## src/rtl/pipe_rca_adder.sv

```systemverilog
// Pipelined ripple-carry adder/subtractor: one CHUNK-bit slice per stage, valid/ready on both sides.
// Optional signed-overflow output is enabled by defining PIPE_ADD_OVF_EN.
module pipe_rca_adder #(
  parameter int WIDTH = 64,
  parameter int CHUNK = 16
) (
  input  logic             clk,
  input  logic             rst_n,
  input  logic             in_valid,
  output logic             in_ready,
  input  logic [WIDTH-1:0] a,
  input  logic [WIDTH-1:0] b,
  input  logic             cin,
  input  logic             sub,
  output logic             out_valid,
  input  logic             out_ready,
  output logic [WIDTH-1:0] sum,
  output logic             cout
`ifdef PIPE_ADD_OVF_EN
  ,
  output logic             ovf
`endif
);

  localparam int STAGES = WIDTH / CHUNK;

  // Per-stage registers: opa/opb carry the not-yet-added upper slices (skew),
  // res accumulates the finished lower slices (deskew).
  logic [WIDTH-1:0] opa_r [STAGES];
  logic [WIDTH-1:0] opb_r [STAGES];
  logic [WIDTH-1:0] res_r [STAGES];
  logic [STAGES-1:0] cy_r;
  logic [STAGES-1:0] vld_r;

  logic [WIDTH-1:0] stg_a_s [STAGES];
  logic [WIDTH-1:0] stg_b_s [STAGES];
  logic [WIDTH-1:0] stg_r_s [STAGES];
  logic [STAGES-1:0] stg_c_s;
  logic [STAGES-1:0] stg_v_s;
  logic [CHUNK:0]    slice_s [STAGES];
  logic [WIDTH-1:0]  res_s   [STAGES];
  logic [STAGES-1:0] cy_s;
  logic              adv;

  assign adv       = !out_valid || out_ready;
  assign in_ready  = adv;
  assign out_valid = vld_r[STAGES-1];
  assign sum       = res_r[STAGES-1];
  assign cout      = cy_r[STAGES-1];

  // Stage inputs: stage 0 from the ports (b inverted and carry forced for subtract), others from the previous stage.
  always_comb begin
    stg_a_s[0] = a;
    stg_b_s[0] = sub ? ~b : b;
    stg_r_s[0] = {WIDTH{1'b0}};
    stg_c_s[0] = sub ? 1'b1 : cin;
    stg_v_s[0] = in_valid;
    for (int k = 1; k < STAGES; k++) begin
      stg_a_s[k] = opa_r[k-1];
      stg_b_s[k] = opb_r[k-1];
      stg_r_s[k] = res_r[k-1];
      stg_c_s[k] = cy_r[k-1];
      stg_v_s[k] = vld_r[k-1];
    end
  end

  // Slice adders: stage k adds bits [k*CHUNK +: CHUNK] and merges them into the travelling result.
  always_comb begin
    for (int k = 0; k < STAGES; k++) begin
      slice_s[k] = {1'b0, stg_a_s[k][k*CHUNK +: CHUNK]}
                 + {1'b0, stg_b_s[k][k*CHUNK +: CHUNK]}
                 + {{CHUNK{1'b0}}, stg_c_s[k]};
      res_s[k] = stg_r_s[k];
      res_s[k][k*CHUNK +: CHUNK] = slice_s[k][CHUNK-1:0];
      cy_s[k] = slice_s[k][CHUNK];
    end
  end

  // Pipeline registers: whole pipe advances together, or freezes together under back-pressure.
  always_ff @(posedge clk or negedge rst_n) begin
    if (!rst_n) begin
      for (int k = 0; k < STAGES; k++) begin
        opa_r[k] <= {WIDTH{1'b0}};
        opb_r[k] <= {WIDTH{1'b0}};
        res_r[k] <= {WIDTH{1'b0}};
      end
      cy_r  <= {STAGES{1'b0}};
      vld_r <= {STAGES{1'b0}};
    end else if (adv) begin
      for (int k = 0; k < STAGES; k++) begin
        opa_r[k] <= stg_a_s[k];
        opb_r[k] <= stg_b_s[k];
        res_r[k] <= res_s[k];
      end
      cy_r  <= cy_s;
      vld_r <= stg_v_s;
    end
  end

`ifdef PIPE_ADD_OVF_EN
  logic ovf_r;
  assign ovf = ovf_r;

  // Signed overflow: operands agree in sign but the result sign differs (== carry-in XOR carry-out of MSB).
  always_ff @(posedge clk or negedge rst_n) begin
    if (!rst_n) begin
      ovf_r <= 1'b0;
    end else if (adv) begin
      ovf_r <= (stg_a_s[STAGES-1][WIDTH-1] ~^ stg_b_s[STAGES-1][WIDTH-1])
             & (slice_s[STAGES-1][CHUNK-1] ^ stg_a_s[STAGES-1][WIDTH-1]);
    end
  end
`endif

endmodule
```

## config.mk

```make
export PLATFORM = asap7
export DESIGN_NAME = pipe_rca_adder
export DESIGN_NICKNAME = d
export VERILOG_FILES = /design/src/rtl/pipe_rca_adder.sv
export SDC_FILE = /design/constraint.sdc
export NUM_CORES = 1
export LEC_CHECK = 0
export ABC_AREA = 1
export CORE_MARGIN = 1.5
export CORE_UTILIZATION = 40
export CORNER = TC
export CTS_CLUSTER_DIAMETER = 15
export DETAILED_ROUTE_END_ITERATION = 10
export DONT_BUFFER_PORTS = 1
export PLACE_DENSITY_LB_ADDON = 0.12
export SETUP_SLACK_MARGIN = 30.0
export SLEW_MARGIN = 20
export SYNTH_ARGS = -nofsm -noshare
export SYNTH_HDL_FRONTEND = slang
export SYNTH_SLANG_ARGS = --single-unit
```

## constraint.sdc

```tcl
# times in ps, capacitances in fF
create_clock -name clk -period 350 [get_ports clk]
set_clock_uncertainty 5 [all_clocks]
set_input_delay 17.5 -clock clk [delete_from_list [all_inputs] [get_ports clk]]
set_output_delay 17.5 -clock clk [all_outputs]
set_load 1 [all_outputs]
```

==> impl_metrics.py <==
metrics = {
    "synth": {
        "async_flop_share_pct": 100,
        "synth.area.top_cells": "DFFASRHQNx1, AO21x1, NOR2x1",
        "synth_commonest_cells": "AO21x1, DFFASRHQNx1, NOR2x1",
        "synth_compound_area_share_pct": 21.7,
        "synth.avg_cell_area_um2": 0.146,
        "ys_seq_elements": 360,
        "synth_xor_area_share_pct": 9.54,
        "synthSimpleGateAreaFrac_pct": 14.4,
        "synth_comb_area_leader": "compound AO/OA/AOI/OAI gates",
        "netlist_area_um2": 293,
        "yosys.area.top_type": "DFFASRHQNx1",
        "synth_cells": 2005,
        "yosysMostFrequentCell": "AO21x1",
        "yosys_warnings": 1,
        "netlist.area_leader.share_pct": 46.5,
        "synth_seq_area_share_pct": 46.5,
        "ys.flop_type": "DFFASRHQNx1",
        "ys_types": 34,
        "synthAdderAreaFrac_pct": 0.914,
    },
    "worst_hold_path": {
        "min_path_type": "in2reg",
        "holdPathStages": 5,
        "hold_end": "res_r[110]",
        "hold_start": "out_ready",
    },
    "critical_path": {
        "startpoint_type": "register",
        "reg2reg_to": "sum[54]",
        "arrival_ps": 419,
        "end_kind": "register",
        "rr_worst_depth": 11,
        "cp_max_fo": 3,
        "path_class": "reg2reg",
        "timing.rr.start": "opb_r[112]",
        "cp.required_ps": 430,
        "ff2ff_setup_slack_ps": 11,
    },
    "cts": {
        "cts-root-buf": "BUFx8",
        "numCtsBuffers": 22,
        "clk-insertion-delay-late_ps": 94,
        "clock-sinks": 360,
        "tritoncts": "done",
        "htree_levels": 1,
        "clk_pin_slew_ps": 20,
        "ctsLongestPathBuffers": 3,
    },
    "placement": {
        "port_buffers": 0,
        "place_congestion": 0.551,
        "post-place-ws_ps": 0.826,
        "dp_hpwl_mm": 4.59,
    },
    "sta": {
        "finalHoldViolCount": 0,
        "worst_pin_slew_ps": 295,
        "fin_crit_sh_pct": 96.8,
        "slew_headroom_pct": 7.88,
        "setup_viol": 0,
        "drv_slew": 0,
        "max_freq_mhz": 2950,
        "rsz0062_at_grt": "true",
        "setup_slack_ps": 11.2,
        "period_needed_ps": 339,
    },
    "power": {
        "finalPower_mw": 6.91,
        "p_leak_nw": 229,
        "powerDensity_mw_per_mm2": 19200,
        "vdd_ir_drop_max_uv": 6900,
    },
    "global_route": {
        "grt_overflow_total": 0,
        "grt_use_total_pct": 8.68,
        "grt_pass1_vias": 18600,
        "grt_start_max_net_pins": 262,
        "grt_first_pass_wirelength_mm": 10.2,
    },
    "detailed_routing": {
        "detail_route.wl_per_cell_um": 2.16,
        "route.m4.wl_um": 533,
        "drt_pass1_iterations": 4,
        "drt-initial-drc-count": 487,
        "via_per_inst": 6.57,
        "wirelength_mm": 6.62,
        "drt-m2-wl_mm": 2.93,
        "antenna_left": 0,
        "drc_errors": 0,
        "wl_m3_mm": 3.00,
        "vias": 20100,
    },
    "die": {
        "pin_count": 201,
        "placementRows": 99,
        "coreArea_um2": 723,
        "die_w_um": 30.1,
        "initial_utilization_pct": 40.6,
        "fp.dieH_um": 30.1,
        "die-area_um2": 905,
    },
    "finish": {
        "nNetsFinal": 2942,
        "multiInputGateArea_um2": 137,
        "diodes": 0,
        "drive_gt1_share_pct": 31.7,
        "fill_cells": 3817,
        "seqCellArea_um2": 136,
        "syn2layout_area_growth_pct": 22.3,
    },
    "run_status": {
        "status": "finished clean",
    },
    "run": {
        "drv_cap": 0,
    },
}
state kept, by name, summed over array words and instances (netlist names):
name   cells
opb_r     96
cy_r       4
sum       64
res_r     96
opa_r     96
vld_r      4
how the worst max path moves through the flow:
stage                    start          to  slack [ps]
floorplan                  sub  res_r[202]         -16
global placement    opa_r[112]     sum[58]           5
detailed placement  opb_r[160]  res_r[110]         0.8
CTS                    cy_r[0]  res_r[154]          15
global route        opb_r[112]     sum[58]          -2
finish              opb_r[112]     sum[54]          11
power breakdown:
part           internal [mW]  switching, mW
registers               1.98          0.459
logic                   1.71           1.80
clock network          0.506          0.448
final cells by class:
| type | count | share of cell area, % |
|---|---|---|
| tie cells | 360 | 4.39 |
| inverters | 184 | 2.37 |
| well taps | 248 | 2.01 |
| clock inverters | 7 | 0.240 |
| clock buffers | 33 | 2.33 |
| repair buffers | 577 | 12.6 |
| multi-input cells | 1295 | 38.0 |
| flip-flops and latches | 360 | 38.0 |
worst max-delay path, cell delays in order (launching register included):
cell	delay, ps
DFFASRHQNx1	60
INVx2	14
FAx1	30
INVx1	23
FAx1	33
NOR2x1	27
OAI21x1	21
INVx1	16
AOI21x1	23
BUFx3	24
XNOR2x2	33
AO21x1	21
cell families after synthesis:
logic type,Yosys count
AO/OA/AOI/OAI,636
AND/OR/NAND/NOR,469
flip-flops,360
buffers and inverters,349
XOR/XNOR,174
adder cells (fa/ha/maj),16
other,1
through the flow:
stage | cells | TNS (ps) | util [%] | instance area [um2] | hold WS [ps]
finish | 3064 | 0 | 49.6 | 359 | 1.71
global placement | 2477 | 0 | 42.6 | 308 | -5.60
CTS | 3040 | 0 | 49.2 | 356 | -18.0
floorplan | 2364 | -35.7 | - | 310 | -8.66
global route | 3064 | -2.58 | 49.6 | 359 | 0.546
detailed placement | 2477 | 0 | 42.6 | 308 | 1.69
per-layer routing:
metal	vias to the layer above	share of wire, %	track usage (%)
M7	-	0	0
M6	0	0	0
M5	6	2.5	1.41
M4	134	8.0	1.92
M3	898	45	16.2
M2	11500	44	23.3
M1	7573	-	-
what timing repair did:
item,CTS,global route
endpoints found under the hold margin,276,10
endpoints found under the setup margin,20,42
setup buffers,16,12
pin swaps,26,32
hold buffers,507,10
cells in the final DEF, fill, tap and decap left out, types with 58 or more instances in the layout:
| master | count |
|---|---|
| AND2x2 | 58 |
| AO21x1 | 362 |
| BUFx2 | 519 |
| DFFASRHQNx1 | 360 |
| INVx1 | 174 |
| NAND2x1 | 80 |
| NOR2x1 | 290 |
| OAI21x1 | 196 |
| TIEHIx1 | 360 |
| XOR2x2 | 140 |
Note: power is estimated with default switching activity, not from simulation.
